File: config.mk
export PLATFORM = ihp-sg13g2
export DESIGN_NAME = axis_1553_tx_sched
export DESIGN_NICKNAME = d
export VERILOG_FILES = /design/src/rtl/axis_1553_pkg.sv /design/src/rtl/axis_1553_tx_sched_rr_arbiter.sv /design/src/rtl/axis_1553_tx_sched.sv
export SDC_FILE = /design/constraint.sdc
export NUM_CORES = 1
export LEC_CHECK = 0
export ABC_AREA = 1
export BUFFER_PORTS_ARGS = -buffer_cell sg13g2_buf_2
export CORE_ASPECT_RATIO = 0.75
export CORE_MARGIN = 20
export CORE_UTILIZATION = 45
export CTS_CLUSTER_SIZE = 4
export DETAILED_ROUTE_END_ITERATION = 8
export HOLD_SLACK_MARGIN = 0.05
export PLACE_DENSITY = 0.8
export SLEW_MARGIN = 25
export SYNTH_ARGS = -nofsm -noshare
export SYNTH_HDL_FRONTEND = slang
export SYNTH_SLANG_ARGS = --single-unit
File: constraint.sdc
create_clock -name aclk -period 2.8 [get_ports aclk]
set_input_delay 0.14 -clock aclk [delete_from_list [all_inputs] [get_ports aclk]]
set_output_delay 0.14 -clock aclk [all_outputs]
set_load 0.005 [all_outputs]
File: src/rtl/axis_1553_pkg.sv
// Shared constants, state encoding and control-byte helper for the 1553 AXI-Stream
// transmit path.
package axis_1553_pkg;

    localparam logic [2:0] SYNC_CMD  = 3'b100;
    localparam logic [2:0] SYNC_DATA = 3'b010;

    localparam int unsigned TUSER_DELAY      = 2;
    localparam int unsigned TUSER_INVERT     = 1;
    localparam int unsigned TUSER_PARITY_ODD = 0;

    // One command/status word plus up to 32 data words.
    localparam int unsigned MIL1553_MAX_WORDS = 33;

    typedef enum logic [1:0] {
        StIdle,
        StPass,
        StDrain
    } tx_state_e;

    function automatic logic [7:0] ctrl_byte(input logic is_cmd, input logic first);
        logic [7:0] b;
        b                   = 8'h00;
        b[7:5]              = is_cmd ? SYNC_CMD : SYNC_DATA;
        b[TUSER_DELAY]      = first;
        b[TUSER_INVERT]     = 1'b0;
        b[TUSER_PARITY_ODD] = 1'b1;
        return b;
    endfunction

endpackage

File: src/rtl/axis_1553_tx_sched_rr_arbiter.sv
// Combinational round-robin pick: first asserted request at or after ptr_i, wrapping.
module rr_arbiter #(
    parameter int unsigned NUM_REQ = 2,
    parameter int unsigned IDX_W   = (NUM_REQ > 1) ? $clog2(NUM_REQ) : 1
) (
    input  logic [NUM_REQ-1:0] req_i,
    input  logic [IDX_W-1:0]   ptr_i,
    output logic [NUM_REQ-1:0] gnt_o,
    output logic [IDX_W-1:0]   idx_o,
    output logic               valid_o
);

    always_comb begin
        gnt_o   = '0;
        idx_o   = '0;
        valid_o = 1'b0;
        // Upper segment [ptr..N-1] has priority over the wrapped segment [0..ptr-1].
        for (int unsigned i = 0; i < NUM_REQ; i++) begin
            if (!valid_o && req_i[i] && (IDX_W'(i) >= ptr_i)) begin
                gnt_o[i] = 1'b1;
                idx_o    = IDX_W'(i);
                valid_o  = 1'b1;
            end
        end
        for (int unsigned i = 0; i < NUM_REQ; i++) begin
            if (!valid_o && req_i[i] && (IDX_W'(i) < ptr_i)) begin
                gnt_o[i] = 1'b1;
                idx_o    = IDX_W'(i);
                valid_o  = 1'b1;
            end
        end
    end

endmodule

File: src/rtl/axis_1553_tx_sched.sv
// Message-granular round-robin scheduler feeding one shared 1553 encoder, with
// per-word control-byte generation and stall/over-length guarding.
module axis_1553_tx_sched
    import axis_1553_pkg::*;
#(
    parameter int unsigned NUM_REQ        = 2,
    parameter int unsigned MAX_WORDS      = MIL1553_MAX_WORDS,
    parameter int unsigned TIMEOUT_CYCLES = 4096
) (
    input  logic                       aclk,
    input  logic                       arstn,
    input  logic [16*NUM_REQ-1:0]      s_axis_tdata,
    input  logic [NUM_REQ-1:0]         s_axis_tvalid,
    input  logic [NUM_REQ-1:0]         s_axis_tlast,
    input  logic [NUM_REQ-1:0]         s_axis_tuser,
    output logic [NUM_REQ-1:0]         s_axis_tready,
    output logic [15:0]                m_axis_tdata,
    output logic [7:0]                 m_axis_tuser,
    output logic                       m_axis_tvalid,
    input  logic                       m_axis_tready,
    output logic                       busy,
    output logic [$clog2(NUM_REQ)-1:0] grant_idx,
    output logic                       msg_done,
    output logic                       err_timeout,
    output logic                       err_overlength
);

    localparam int unsigned IdxW = $clog2(NUM_REQ);
    localparam int unsigned CntW = $clog2(MAX_WORDS + 1);
    localparam int unsigned TmoW = $clog2(TIMEOUT_CYCLES);

    tx_state_e       state_q, state_d;
    logic [IdxW-1:0] grant_q, grant_d;
    logic [IdxW-1:0] rr_ptr_q, rr_ptr_d;
    logic [CntW-1:0] word_cnt_q, word_cnt_d;
    logic [TmoW-1:0] tmo_cnt_q, tmo_cnt_d;
    logic [15:0]     m_tdata_q, m_tdata_d;
    logic [7:0]      m_tuser_q, m_tuser_d;
    logic            m_tvalid_q, m_tvalid_d;
    logic            msg_done_q, msg_done_d;
    logic            err_timeout_q, err_timeout_d;
    logic            err_overlength_q, err_overlength_d;

    logic [15:0]     req_data [NUM_REQ];
    logic [15:0]     sel_data;
    logic            sel_valid, sel_last, sel_user;
    logic            can_accept, accept, tmo_expired;
    logic [IdxW-1:0] grant_next;
    logic [CntW-1:0] word_cnt_inc;

    logic [NUM_REQ-1:0] arb_gnt;
    logic [IdxW-1:0]    arb_idx;
    logic               arb_valid;

    for (genvar g = 0; g < NUM_REQ; g++) begin : g_unpack
        assign req_data[g] = s_axis_tdata[16*g +: 16];
    end

    rr_arbiter #(
        .NUM_REQ (NUM_REQ),
        .IDX_W   (IdxW)
    ) u_arb (
        .req_i   (s_axis_tvalid),
        .ptr_i   (rr_ptr_q),
        .gnt_o   (arb_gnt),
        .idx_o   (arb_idx),
        .valid_o (arb_valid)
    );

    always_comb begin
        sel_data     = req_data[grant_q];
        sel_valid    = s_axis_tvalid[grant_q];
        sel_last     = s_axis_tlast[grant_q];
        sel_user     = s_axis_tuser[grant_q];
        // DRAIN discards, so it never waits on the encoder.
        can_accept   = (state_q == StDrain) ||
                       ((state_q == StPass) && (!m_tvalid_q || m_axis_tready));
        accept       = can_accept && sel_valid;
        tmo_expired  = (tmo_cnt_q == TmoW'(TIMEOUT_CYCLES - 1));
        grant_next   = (grant_q == IdxW'(NUM_REQ - 1)) ? '0 : grant_q + IdxW'(1);
        word_cnt_inc = word_cnt_q + CntW'(1);
    end

    always_comb begin
        s_axis_tready = '0;
        if (can_accept) begin
            s_axis_tready[grant_q] = 1'b1;
        end
    end

    always_comb begin
        state_d          = state_q;
        grant_d          = grant_q;
        rr_ptr_d         = rr_ptr_q;
        word_cnt_d       = word_cnt_q;
        tmo_cnt_d        = tmo_cnt_q;
        m_tdata_d        = m_tdata_q;
        m_tuser_d        = m_tuser_q;
        m_tvalid_d       = m_tvalid_q;
        msg_done_d       = 1'b0;
        err_timeout_d    = 1'b0;
        err_overlength_d = 1'b0;

        // A pending word always drains, even after the message was aborted.
        if (m_axis_tready) begin
            m_tvalid_d = 1'b0;
        end

        case (state_q)
            StIdle: begin
                if (arb_valid) begin
                    grant_d    = arb_idx;
                    word_cnt_d = '0;
                    tmo_cnt_d  = '0;
                    state_d    = StPass;
                end
            end
            StPass, StDrain: begin
                if (accept) begin
                    tmo_cnt_d = '0;
                    if (state_q == StPass) begin
                        m_tvalid_d = 1'b1;
                        m_tdata_d  = sel_data;
                        m_tuser_d  = ctrl_byte(sel_user, word_cnt_q == '0);
                        word_cnt_d = word_cnt_inc;
                    end
                    if (sel_last) begin
                        state_d    = StIdle;
                        rr_ptr_d   = grant_next;
                        msg_done_d = (state_q == StPass);
                    end else if ((state_q == StPass) && (word_cnt_inc == CntW'(MAX_WORDS))) begin
                        state_d          = StDrain;
                        err_overlength_d = 1'b1;
                    end
                end else if (can_accept) begin
                    if (tmo_expired) begin
                        state_d       = StIdle;
                        rr_ptr_d      = grant_next;
                        err_timeout_d = 1'b1;
                    end else begin
                        tmo_cnt_d = tmo_cnt_q + TmoW'(1);
                    end
                end
            end
            default: state_d = StIdle;
        endcase
    end

    always_ff @(posedge aclk or negedge arstn) begin
        if (!arstn) begin
            state_q          <= StIdle;
            grant_q          <= '0;
            rr_ptr_q         <= '0;
            word_cnt_q       <= '0;
            tmo_cnt_q        <= '0;
            m_tdata_q        <= '0;
            m_tuser_q        <= '0;
            m_tvalid_q       <= 1'b0;
            msg_done_q       <= 1'b0;
            err_timeout_q    <= 1'b0;
            err_overlength_q <= 1'b0;
        end else begin
            state_q          <= state_d;
            grant_q          <= grant_d;
            rr_ptr_q         <= rr_ptr_d;
            word_cnt_q       <= word_cnt_d;
            tmo_cnt_q        <= tmo_cnt_d;
            m_tdata_q        <= m_tdata_d;
            m_tuser_q        <= m_tuser_d;
            m_tvalid_q       <= m_tvalid_d;
            msg_done_q       <= msg_done_d;
            err_timeout_q    <= err_timeout_d;
            err_overlength_q <= err_overlength_d;
        end
    end

    assign m_axis_tdata   = m_tdata_q;
    assign m_axis_tuser   = m_tuser_q;
    assign m_axis_tvalid  = m_tvalid_q;
    assign busy           = (state_q != StIdle);
    assign grant_idx      = grant_q;
    assign msg_done       = msg_done_q;
    assign err_timeout    = err_timeout_q;
    assign err_overlength = err_overlength_q;

endmodule

# Word-level counts from Yosys, hierarchy flattened
# Index checks and enable logic that the tools add are counted.
# Widths: inputs -> output; s select.
# op_classes
n_reduce_logical,26
n_mux,54
n_addsub,3
shift,0
n_eq_ne,12
n_lt_le_gt_ge,5
n_bitwise,1
div,0
n_mul,0
# op_table
operator,n
$mux 12,4
$mux 16,3
$mux 1,32
$pmux 12 s2,1
$mux 6,3
$reduce_and 4->1,4
$mux 2,7
$add 12x1->12 const B,1
$eq 12x12->1 const B,1
$pmux 6 s2,1
$ne 3x3->1 const B,3
$logic_and 1x1->1,8
$ne 2x2->1 const B,4
$reduce_bool 2->1,4
$add 6x1->6 const B,1
$eq 6x6->1 const B,1
$logic_not 6->1,1
$ne 4x4->1 const B,1
$pmux 2 s2,1
$logic_not 1->1,3
$mux 3,1
$reduce_and 3->1,1
$eq 2x1->1 const B,1
$eq 2x2->1 const B,1
12 further kinds,13
# word_totals
ff_bits,47
mem_bits_ro,0
latch_bits,0
ram_bits,0
output_inout_bits,32
elab_cells,112
n_memories,0
input_bits,41

# Logic depth before layout (Yosys ltp)
# Gate-level depths: netlist of run 1.
# logic_depth
word_depth,12
mapped_depth,13
depth_no_buf,12

# Cells and area by module
# A second synthesis of run 1 with hierarchy kept.
# hier_totals
hier_cells,285
hier_area_um2,4232.9
# modules_own_cells
mod,seq_area_each_um2,cells_each,area_per_inst_um2,instances
axis_1553_tx_sched,2253.5,278,4156.7,1
rr_arbiter,0.0,7,76.2,1

# Least setup slack after synthesis of run 1
# Ideal clock, no wire load.
# synth_timing
kind,register -> register
start,register tmo_cnt_q[0]
end,register tmo_cnt_q[5]
required_time_ps,2680
t_arrival_ps,1374
path_stages_with_launch,10
setup_slack_ps,1306
n_path_buf,1
period_less_slack_ps,1494
setup_time_ps,120
cell_sequence,dfrbpq_1 nand3_1 nor3_2 nand4_1 nor3_2 nand4_1 nand2_2 buf_8 nand2_1 nand2_1
# synth_via
elab_chain_len,5
elab_cells_between_ends,8
cone_classes,add/sub (1); eq/ne (2); mux (4); reduce/logical (1)
# synth_rtl
element,line_no,rtl
"start, declared",axis_1553_tx_sched.sv:36,"logic [TmoW-1:0] tmo_cnt_q, tmo_cnt_d;"
"start signal, assigned",axis_1553_tx_sched.sv:167,tmo_cnt_q <= tmo_cnt_d;
$add 12x1->12,axis_1553_tx_sched.sv:141,tmo_cnt_d = tmo_cnt_q + TmoW'(1);
$mux 12,axis_1553_tx_sched.sv:136,if (tmo_expired) begin
$mux 12,axis_1553_tx_sched.sv:135,end else if (can_accept) begin
$mux 12,axis_1553_tx_sched.sv:119,if (accept) begin
$pmux 12 s2,axis_1553_tx_sched.sv:109,case (state_q)
# Parallel ways exist; a longest one is shown, timed or not. The select of a mux whose other input is x is not followed.
# A chain may end at the register's enable or synchronous reset.

# Final worst setup path of run 1
# layout_timing
start,register tmo_cnt_q[0]
end,register tmo_cnt_q[0]
# The elaborated chain is that of the path after synthesis.

==> results of run 1 <==
-- cell families after synthesis --
kind of cell	share of synthesized area
xor gates and xnor gates	0.02031
DFF	0.5256
and+or+nand+nor	0.2857
AOI/OAI and AO/OA	0.1071
other	0.001693
buffers and inverters	0.05967
-- metrics by stage --
stage | hold WS, ns | power [mW]
floorplan | 0.2370 | 1.686
global placement | 0.2730 | 1.950
detailed placement | 0.2765 | 1.974
CTS | 0.07363 | 2.232
global route | 0.06139 | 2.360
finish | 0.08142 | 2.219
-- metal layers --
metal | global-route usage | part of all wire | vias to the layer above
Metal2 | 0.1453 | 0.51 | 951
Metal3 | 0.1087 | 0.48 | 25
Metal5 | 0 | 0 | -
Metal1 | - | - | 1144
Metal4 | 0 | 0.010 | 0
-- state kept, by name, indices dropped and copies added, names as in the netlist --
register / count
err_timeout: 1
word_cnt_q: 6
m_axis_tvalid: 1
m_axis_tuser: 4
rr_ptr_q: 1
tmo_cnt_q: 12
msg_done: 1
err_overlength: 1
grant_idx: 1
m_axis_tdata: 16
state_q: 2
-- placed cells by master (no fill, tap or decap) --
cell type	synthesis	layout
nor2b_1	5	5
nor3_1	5	5
xnor2_1	3	3
nor3_2	2	2
buf_4	0	9
nor4_1	1	1
a21oi_1	22	22
xor2_1	3	3
buf_1	14	21
nor2_1	42	42
a22oi_1	2	2
dfrbpq_1	46	46
inv_1	24	26
nand2_1	46	46
nand2b_1	19	19
buf_2	0	68
nand3_1	15	15
tielo	1	4
nor2_2	1	1
a21o_1	3	3
nand3b_1	1	1
nand4_1	9	9
nand2_2	2	2
o21ai_1	22	22
-- cell usage after synthesis, drive strengths merged --
cell type,number
nand2,48
dfrbpq,46
nor2b,5
a21oi,22
nand3,15
nand3b,1
nor3,7
xor2,3
xnor2,3
tielo,1
nand2b,19
nand4,9
o21ai,22
nor2,43
buf,15
nor4,1
a22oi,2
a21o,3
inv,24
-- power groups by stage --
stage | clock network, mW | registers [mW] | logic, mW
global placement | 0 | 1.24 | 0.712
finish | 0.263 | 1.23 | 0.726
global route | 0.292 | 1.25 | 0.821
detailed placement | 0 | 1.24 | 0.733
floorplan | 0 | 1.23 | 0.453
CTS | 0.267 | 1.23 | 0.732
-- final cells by class --
class / instances / area (sq um) / area share
Sequential cell: 46 / 2253 / 0.4423
Multi-Input combinational cell: 203 / 1771 / 0.3476
Timing Repair Buffer: 89 / 769.3 / 0.1510
Clock buffer: 9 / 130.6 / 0.02564
Inverter: 24 / 130.6 / 0.02564
Tie cell: 4 / 29.03 / 0.005698
Clock inverter: 2 / 10.89 / 0.002137
-- final timing paths --
| path | startpoint | endpoint |
|---|---|---|
| max reg2reg | tmo_cnt_q[0] | tmo_cnt_q[0] |
| min reg2reg | m_axis_tuser[0] | m_axis_tuser[0] |
| min in group aclk | s_axis_tvalid[1] | grant_idx |
| max | tmo_cnt_q[0] | tmo_cnt_q[0] |
| max in group asynchronous | arstn | m_axis_tdata[8] |
| min | arstn | err_timeout |
-- critical path, cell delays in order, from the launching register on --
cell	delay, ns
dfrbpq_1	0.23
nand3_1	0.19
nor3_2	0.18
nand4_1	0.21
nor3_2	0.19
nand4_1	0.37
nand2_2	0.11
buf_1	0.20
nand2_1	0.09
nand2_1	0.04
==> impl_results.md, run 1 <==
- Routed wire per std cell: between 20 and 25 um
- Post-DRT Antenna Nets: 0
- Initial antenna violation count: 0
- Via/cell ratio: between 5 and 6
- Final setup viols: 0
- Clock power share: 0.118
- Outcome: completed
- DP Area: 4953 sq um
- Detailed Route WL: about 8.4 mm
- Max FO, Critical Path: 8
- Postcts setup bufs: 0
- Max-fanout violation count: 0
- Die footprint: around 19,000 sq um
- Die W: 152.7 um
- Vias in the first global route: 2,207
- Share of cells above drive strength 1: 0.2175
- Setup TNS: 0 ns
- Inst Count DP: roughly 370
- Final slew viol count: 0
- Power Density: around 440 nW/um^2
- R2r setup slk: between 0.8 and 0.9 ns
- Net Sw Frac: 0.2959
- Period utilization: 0.6885
- Final WS setup: approximately 0.87 ns
- Finished Core Util: 0.5714
- CTS root buffer: buf_4
- CTS clk-pin slew, worst paths: roughly 0.05 ns
- Clock H-tree levels: 3
- Final Cell Area: 5095 sq um
- First-pass GRT wire length: 13.42 mm
- Pre-CTS WS: around 0.93 ns
- Core footprint: around 9000 sq um
- Count of different cell masters after synthesis: 23
- Ant. Diodes: 0
- HP Class: input pin to asynchronous set/reset pin
- Routability cong.: around 0.57
- Final setup skew: 0.004707 ns
- MaxCap Viol Count: 0
- Max IR drop VDD: between 3 and 4 mV
- Yosys top cell by area: dfrbpq_1
- Bufs on Longest Clock Path: 2
- Mapped Cells: just under 300
- Core Rows: 21
- Reg power frac: 0.554
- Nature of the critical path endpoint: flip-flop
- RSZ-0062 raised after global routing: false
- Syn_area_per_cell: 14.84 sq um
- Final hold violations: 0
- Leakage: approximately 260 nW
- Starting Density: 0.4809
- Number of CTS-inserted buffers: 9
- Synth warnings: 1
- Clock sinks: 46
- Gate power share: 0.327
- Tapcell count: 0
- DR vias: 2,120
- Worst slew pin tran: roughly 0.37 ns
- Highest clock rate: roughly 520 MHz
- Global router's overall resource usage: 0.06243
- Post-route DRC: 0
- Post-DP HPWL: between 6 and 7 mm
- Layout net count: 418
- Worst setup SP type: flip-flop
- Pin count of the biggest net entering global routing: 9
- Critical Path RT: around 2.9 ns
- Sequential-to-total area share from yosys stat: 0.5256
- Arr. time, crit path: just over 2 ns
- Top-area cell type share of the netlist area: 0.5256
- Worst Setup Path Type: flip-flop to flip-flop
- Gr ovfl total: 0
- CTS resizes: 0
- P_int: roughly 1.6 mW
- I/O Buffers: slightly below 70
- I/O pins: 73
- CTS tree: done
- Wire length on Metal3: 4.031 mm
- Area contributors post-synth: dfrbpq_1 (53%), nand2_1 (7.8%), nor2_1 (7.1%), a21oi_1 (4.7%), o21ai_1 (4.7%)
- Final Critical Period: slightly below 2 ns
- Metal4 wire len: ~88 um
- Fillers: 507
- Metal2 WL: between 4 and 5 mm
- Switch Pwr: ~660 uW
- Mapped cell area: 4287 sq um
- DR iter-0 viols: about 110
- Clock latency on the worst-skew pair: between 0.2 and 0.25 ns
- Die height: between 100 and 150 um
- Max_slew headroom: 0.8531
- Area Growth Syn to Fin: 18.83%
- Worst r2r path cells: 9
- Layout Cells excl Fill: ~380
- TritonRoute pass-1 iters: 4
- Number of synthesized register bits: 46
- Post-CTS Hold Buffers: 0
(Power assumes the default switching activity.)
==> run 2, diff against run 1 <==
Clock period 2.8 ns to 1.9 ns, I/O delays scaled along.
==> impl_results.md, run 2 (synthesis gave the netlist of run 1 again) <==
- Gr ovfl total: 0 (unchanged)
- Post-route DRC: 0 (unchanged)
- Clock latency on the worst-skew pair: 0.23 ns (was 0.24 ns)
- First-pass GRT wire length: 13.39 mm (was 13.42 mm)
- Starting Density: 0.4809 (unchanged)
- Pwr Total: 3.296 mW (was 2.219 mW)
- Die footprint: 19,020 sq um (unchanged)
- Finished Core Util: 0.5786 (was 0.5714)
- CTS root buffer: buf_4 (unchanged)
- I/O pins: 73 (unchanged)
- Postcts setup bufs: 0 (unchanged)
- Nature of the critical path endpoint: flip-flop (unchanged)
- R2r startpoint: tmo_cnt_q[1] (was tmo_cnt_q[0])
- Arr. time, crit path: 1.80 ns (was 2.05 ns)
- Number of CTS-inserted buffers: 9 (unchanged)
- R2r setup slk: 0.21 ns (was 0.87 ns)
- Die height: 124.5 um (unchanged)
- Hold path depth: 3
- Detailed Route WL: 8.646 mm (was 8.428 mm)
- Clock sinks: 46 (unchanged)
- Most frequent cells in the layout: buf_2 (70), nand2_1 (46), dfrbpq_1 (46) (was buf_2 (68), nand2_1 (46), dfrbpq_1 (46))
- Post-DRT Antenna Nets: 0 (unchanged)
- Period utilization: 0.8891 (was 0.6885)
- Ant. Diodes: 0 (unchanged)
- Max FO, Critical Path: 8 (unchanged)
- Tapcell count: 0 (unchanged)
- Worst Setup Path Type: flip-flop to flip-flop (unchanged)
- Bufs on Longest Clock Path: 2 (unchanged)
- Worst setup SP type: flip-flop (unchanged)
- Min-delay src: s_axis_tdata[18]
- I/O Buffers: 68 (unchanged)
- Core Rows: 21 (unchanged)
- Max_slew headroom: 0.9079 (was 0.8531)
- Max-fanout violation count: 0 (unchanged)
- Global router's overall resource usage: 0.06223 (was 0.06243)
- Hold slack: 0.08603 ns (was 0.08142 ns)
- Final setup skew: 0.004631 ns (was 0.004707 ns)
- Worst flop-to-flop path endpoint: tmo_cnt_q[2] (was tmo_cnt_q[0])
- Area Growth Syn to Fin: 20.31% (was 18.83%)
- Outcome: completed (unchanged)
- Initial antenna violation count: 0 (unchanged)
- CTS clk-pin slew, worst paths: 0.05 ns (about the same)
- Worst r2r path cells: 9 (unchanged)
- Leakage: 255.4 nW (was 261.3 nW)
- Critical Path RT: 2.02 ns (was 2.92 ns)
- TritonRoute pass-1 iters: 4 (unchanged)
- Die W: 152.7 um (unchanged)
- Max IR drop VDD: 6.155 mV (was 3.784 mV)
- Worst hold endpoint: m_axis_tdata[2]
- Final hold violations: 0 (unchanged)
- Core footprint: 8916 sq um (unchanged)
- Post-DP HPWL: 7.043 mm (was 6.759 mm)
- MaxCap Viol Count: 0 (unchanged)
- Routability cong.: 0.5662 (was 0.5671)
- Inst Count DP: 372 (was 366)
- Clock H-tree levels: 3 (unchanged)
- Worst slew pin tran: 0.2308 ns (was 0.3684 ns)
- Leading cell type in the layout, fill and taps excluded: buf_2 (unchanged)
- Final Critical Period: 1.689 ns (was 1.928 ns)
- Final setup viols: 0 (unchanged)
- Highest clock rate: 591.9 MHz (was 518.7 MHz)
- DR vias: 2,099 (was 2,120)
- Pin count of the biggest net entering global routing: 9 (unchanged)
- Layout net count: 425 (was 418)
- RSZ-0062 raised after global routing: false (unchanged)
- Largest register FFs: 16 (unchanged)
- Layout Cells excl Fill: 384 (was 377)
- Vias in the first global route: 2,204 (was 2,207)
- CTS tree: done (unchanged)
- HP Class: input pin to flip-flop (was input pin to asynchronous set/reset pin)
- Power Density: 638.9 nW/um^2 (was 435.5 nW/um^2)
- Setup TNS: 0 ns (unchanged)
- Via/cell ratio: 5.466 (was 5.623)
- Share of cells above drive strength 1: 0.2188 (was 0.2175)
- DR iter-0 viols: 58 (was 105)
- Final slew viol count: 0 (unchanged)
- Routed wire per std cell: 22.52 um (was 22.36 um)
run 2: how the worst max path moves through the flow:
stage / from / end / slack, ns / depth (start not counted)
after floorplan: tmo_cnt_q[0] / tmo_cnt_q[5] / 0.41 / 9
after global placement: state_q[0] / m_axis_tdata[12] / 0.32 / 13
after detailed placement: state_q[0] / m_axis_tdata[11] / 0.23 / 13
after CTS: state_q[0] / m_axis_tdata[11] / 0.20 / 13
after global routing: state_q[0] / m_axis_tdata[5] / 0.02 / 13
final: tmo_cnt_q[1] / tmo_cnt_q[2] / 0.21 / 9
run 2: repair_timing:
action,in CTS,in global routing
resized for setup,0,1
hold buffers,1,0
endpoints found under the setup margin,0,2
endpoints found under the hold margin,1,0
run 2: critical path, cell delays in order (launching register included):
cell and delay (ns):
dfrbpq_1 0.23, nand3_1 0.20, nor3_2 0.19, nand4_1 0.19
nor3_2 0.18, nand4_1 0.18, nand2_2 0.09, buf_1 0.19
nand2_1 0.09, nand2_1 0.04
run 2: final cells by class:
cell class	count	area [sq um]
Fill cell	520	3758
Sequential cell	46	2253
Multi-Input combinational cell	203	1771
Timing Repair Buffer	96	832.8
Clock buffer	9	130.6
Inverter	24	130.6
Tie cell	4	29.03
Clock inverter	2	10.89
run 2: stage by stage:
stage | area [sq um] | setup WS [ns]
2_1_floorplan | 4309 | 0.4059
3_3_place_gp | 4999 | 0.3154
3_5_place_dp | 4999 | 0.2332
4_1_cts | 5157 | 0.2040
5_1_grt | 5158 | 0.01992
6_report | 5158 | 0.2106
run 2: layer usage:
layer / track usage / wire length (um)
Metal4: 0 / 68
Metal3: 0.1076 / 3957
Metal5: 0 / 0
Metal2: 0.1458 / 4620
run 2: where the power goes:
group	internal (mW)	switching [mW]	total, mW
sequential	1.70	0.113	1.82
clock	0.177	0.206	0.384
combinational	0.437	0.656	1.09
==> run 3, diff against run 2 <==
Settings changed: CORE_ASPECT_RATIO 0.75 to default.
==> impl_results.md, run 3 (synthesis gave the netlist of run 1 again) <==
- Outcome: completed (unchanged)
- CP max stage cell: dfrbpq_1 (unchanged)
- Post-route DRC: 0 (unchanged)
- Max_slew headroom: 0.9122 (was 0.9079)
- Final slew viol count: 0 (unchanged)
- Share of cells above drive strength 1: 0.2205 (was 0.2188)
- Final Critical Period: 1.729 ns (was 1.689 ns)
- Final hold violations: 0 (unchanged)
- Pre-CTS WS: 0.1021 ns (was 0.2332 ns)
- DP Area: 4961 sq um (was 4999 sq um)
- Routed wire per std cell: 22.11 um (was 22.52 um)
- Final WS setup: 0.1709 ns (was 0.2106 ns)
- Power Density: 634.3 nW/um^2 (was 638.9 nW/um^2)
- Worst Setup Path Type: flip-flop to flip-flop (unchanged)
- Starting Density: 0.4656 (was 0.4809)
- Nature of the critical path endpoint: flip-flop (unchanged)
- Initial antenna violation count: 0 (unchanged)
- Metal2 WL: 4.657 mm (was 4.620 mm)
- MaxCap Viol Count: 0 (unchanged)
- CTS clk-pin slew, worst paths: 0.05 ns (about the same)
- CTS resizes: 0 (unchanged)
- Die W: 137.6 um (was 152.7 um)
- Max-fanout violation count: 0 (unchanged)
- DR iter-0 viols: 100 (was 58)
- CP peak stage delay: 0.23 ns (about the same)
- Area Growth Syn to Fin: 19.81% (was 20.31%)
- Bufs on Longest Clock Path: 2 (unchanged)
- Die footprint: 18,940 sq um (was 19,020 sq um)
- Setup TNS: 0 ns (unchanged)
- Post-DRT Antenna Nets: 0 (unchanged)
- Final setup viols: 0 (unchanged)
- Via/cell ratio: 5.630 (was 5.466)
- Worst slew pin tran: 0.2201 ns (was 0.2308 ns)
- Most frequent cells in the layout: buf_2 (70), nand2_1 (46), dfrbpq_1 (46) (unchanged)
- Critical Path RT: 2.00 ns (was 2.02 ns)
- Core Rows: 25 (was 21)
- Number of CTS-inserted buffers: 9 (unchanged)
- Pin count of the biggest net entering global routing: 9 (unchanged)
- Leading cell type in the layout, fill and taps excluded: buf_2 (unchanged)
- Largest register FFs: 16 (unchanged)
- Inst Count DP: 367 (was 372)
- Max IR drop VDD: 5.279 mV (was 6.155 mV)
- Layout net count: 422 (was 425)
- Final Cell Area: 5137 sq um (was 5158 sq um)
- Global router's overall resource usage: 0.06146 (was 0.06223)
- Ant. Diodes: 0 (unchanged)
- Leakage: 279.9 nW (was 255.4 nW)
- CP delay by family, top: simple AND/OR/NAND/NOR gates (unchanged)
- Clock latency on the worst-skew pair: 0.22 ns (was 0.23 ns)
- Wire length on Metal3: 3.525 mm (was 3.957 mm)
- Worst setup SP type: flip-flop (unchanged)
- Post-DP HPWL: 6.852 mm (was 7.043 mm)
- Clock H-tree levels: 3 (unchanged)
- Detailed Route WL: 8.424 mm (was 8.646 mm)
- Routability cong.: 0.5688 (was 0.5662)
- First-pass GRT wire length: 13.26 mm (was 13.39 mm)
- Vias in the first global route: 2,158 (was 2,204)
- Max FO, Critical Path: 7 (was 8)
- DR vias: 2,145 (was 2,099)
- Final setup skew: 0.004144 ns (was 0.004631 ns)
- I/O Buffers: 68 (unchanged)
- RSZ-0062 raised after global routing: false (unchanged)
- Arr. time, crit path: 1.83 ns (was 1.80 ns)
- HP Class: input pin to flip-flop (unchanged)
- TritonRoute pass-1 iters: 4 (unchanged)
- CTS root buffer: buf_4 (unchanged)
- Gr ovfl total: 0 (unchanged)
- Core footprint: 9208 sq um (was 8916 sq um)
- Die height: 137.6 um (was 124.5 um)
- Finished Core Util: 0.5578 (was 0.5786)
- Highest clock rate: 578.3 MHz (was 591.9 MHz)
- Crit-path cells: nand3_1 -> nor3_2 -> nand4_1 -> buf_2 -> nor3_2 -> nand4_1 -> nand2_2 -> buf_1 -> nand2_1 -> nand2_1 (was nand3_1 -> nor3_2 -> nand4_1 -> nor3_2 -> nand4_1 -> nand2_2 -> buf_1 -> nand2_1 -> nand2_1)
- I/O pins: 73 (unchanged)
- CTS tree: done (unchanged)
- Clock sinks: 46 (unchanged)
- Period utilization: 0.9101 (was 0.8891)
- Layout Cells excl Fill: 381 (was 384)
- Tapcell count: 0 (unchanged)
- CP bufs+invs: 2 (was 1)
- Metal4 wire len: 241 um (was 68 um)
==> run 3: cell types whose count changed in the layout (fill, tap and decap cells not counted), sizes merged <==
cell  delta
buf      -3
==> run 3: routing by layer <==
metal	share of wire	GRT usage
Metal2	0.55	0.1618
Metal3	0.42	0.09261
Metal4	0.029	0
Metal5	0	0
==> run 3: repair_timing <==
item,4_1_cts,5_1_grt
endpoints found under the setup margin,0,10
hold buffers,1,0
setup buffers,0,2
endpoints found under the hold margin,1,0
==> run 3: final cells by class <==
| type | instances | area [sq um] |
|---|---|---|
| fillers | 510 | 4072 |
| flip-flops and latches | 46 | 2253 |
| multi-input cells | 203 | 1771 |
| repair buffers | 93 | 811.0 |
| clock buffers | 9 | 130.6 |
| inverters | 24 | 130.6 |
| tie cells | 4 | 29.03 |
| clock inverters | 2 | 10.89 |
==> run 3: worst register-to-register path, stage by stage (launching register included) <==
cell	delay (ns)
dfrbpq_1	0.23
nand3_1	0.20
nor3_2	0.19
nand4_1	0.15
buf_2	0.11
nor3_2	0.15
nand4_1	0.18
nand2_2	0.10
buf_1	0.18
nand2_1	0.07
nand2_1	0.04
==> run 3: power breakdown <==
part           internal (mW)  switching, mW  total [mW]
Sequential              1.70          0.107        1.81
Clock                  0.177          0.199       0.376
Combinational          0.422          0.648        1.07
Total                   2.30          0.954        3.26
==> run 3: through the flow <==
stage               hold WS [ns]  total power, mW
floorplan                 0.1920            2.484
global placement          0.2783            2.874
detailed placement        0.2825            2.905
CTS                      0.07165            3.287
global route             0.08275            3.465
finish                   0.08519            3.258
==> run 3: worst paths after layout <==
check / startpoint / end / slack [ns] / cells after the start
max: tmo_cnt_q[0] / tmo_cnt_q[2] / 0.17 / 10
max reg2reg: tmo_cnt_q[0] / tmo_cnt_q[2] / 0.17 / 10
min reg2reg: tmo_cnt_q[4] / tmo_cnt_q[4] / 0.29 / 2
max in group asynchronous: arstn / m_axis_tdata[14] / 1.27 / 3
min: s_axis_tdata[21] / m_axis_tdata[5] / 0.09 / 3
min in group asynchronous: arstn / m_axis_tdata[4] / 0.11 / 1
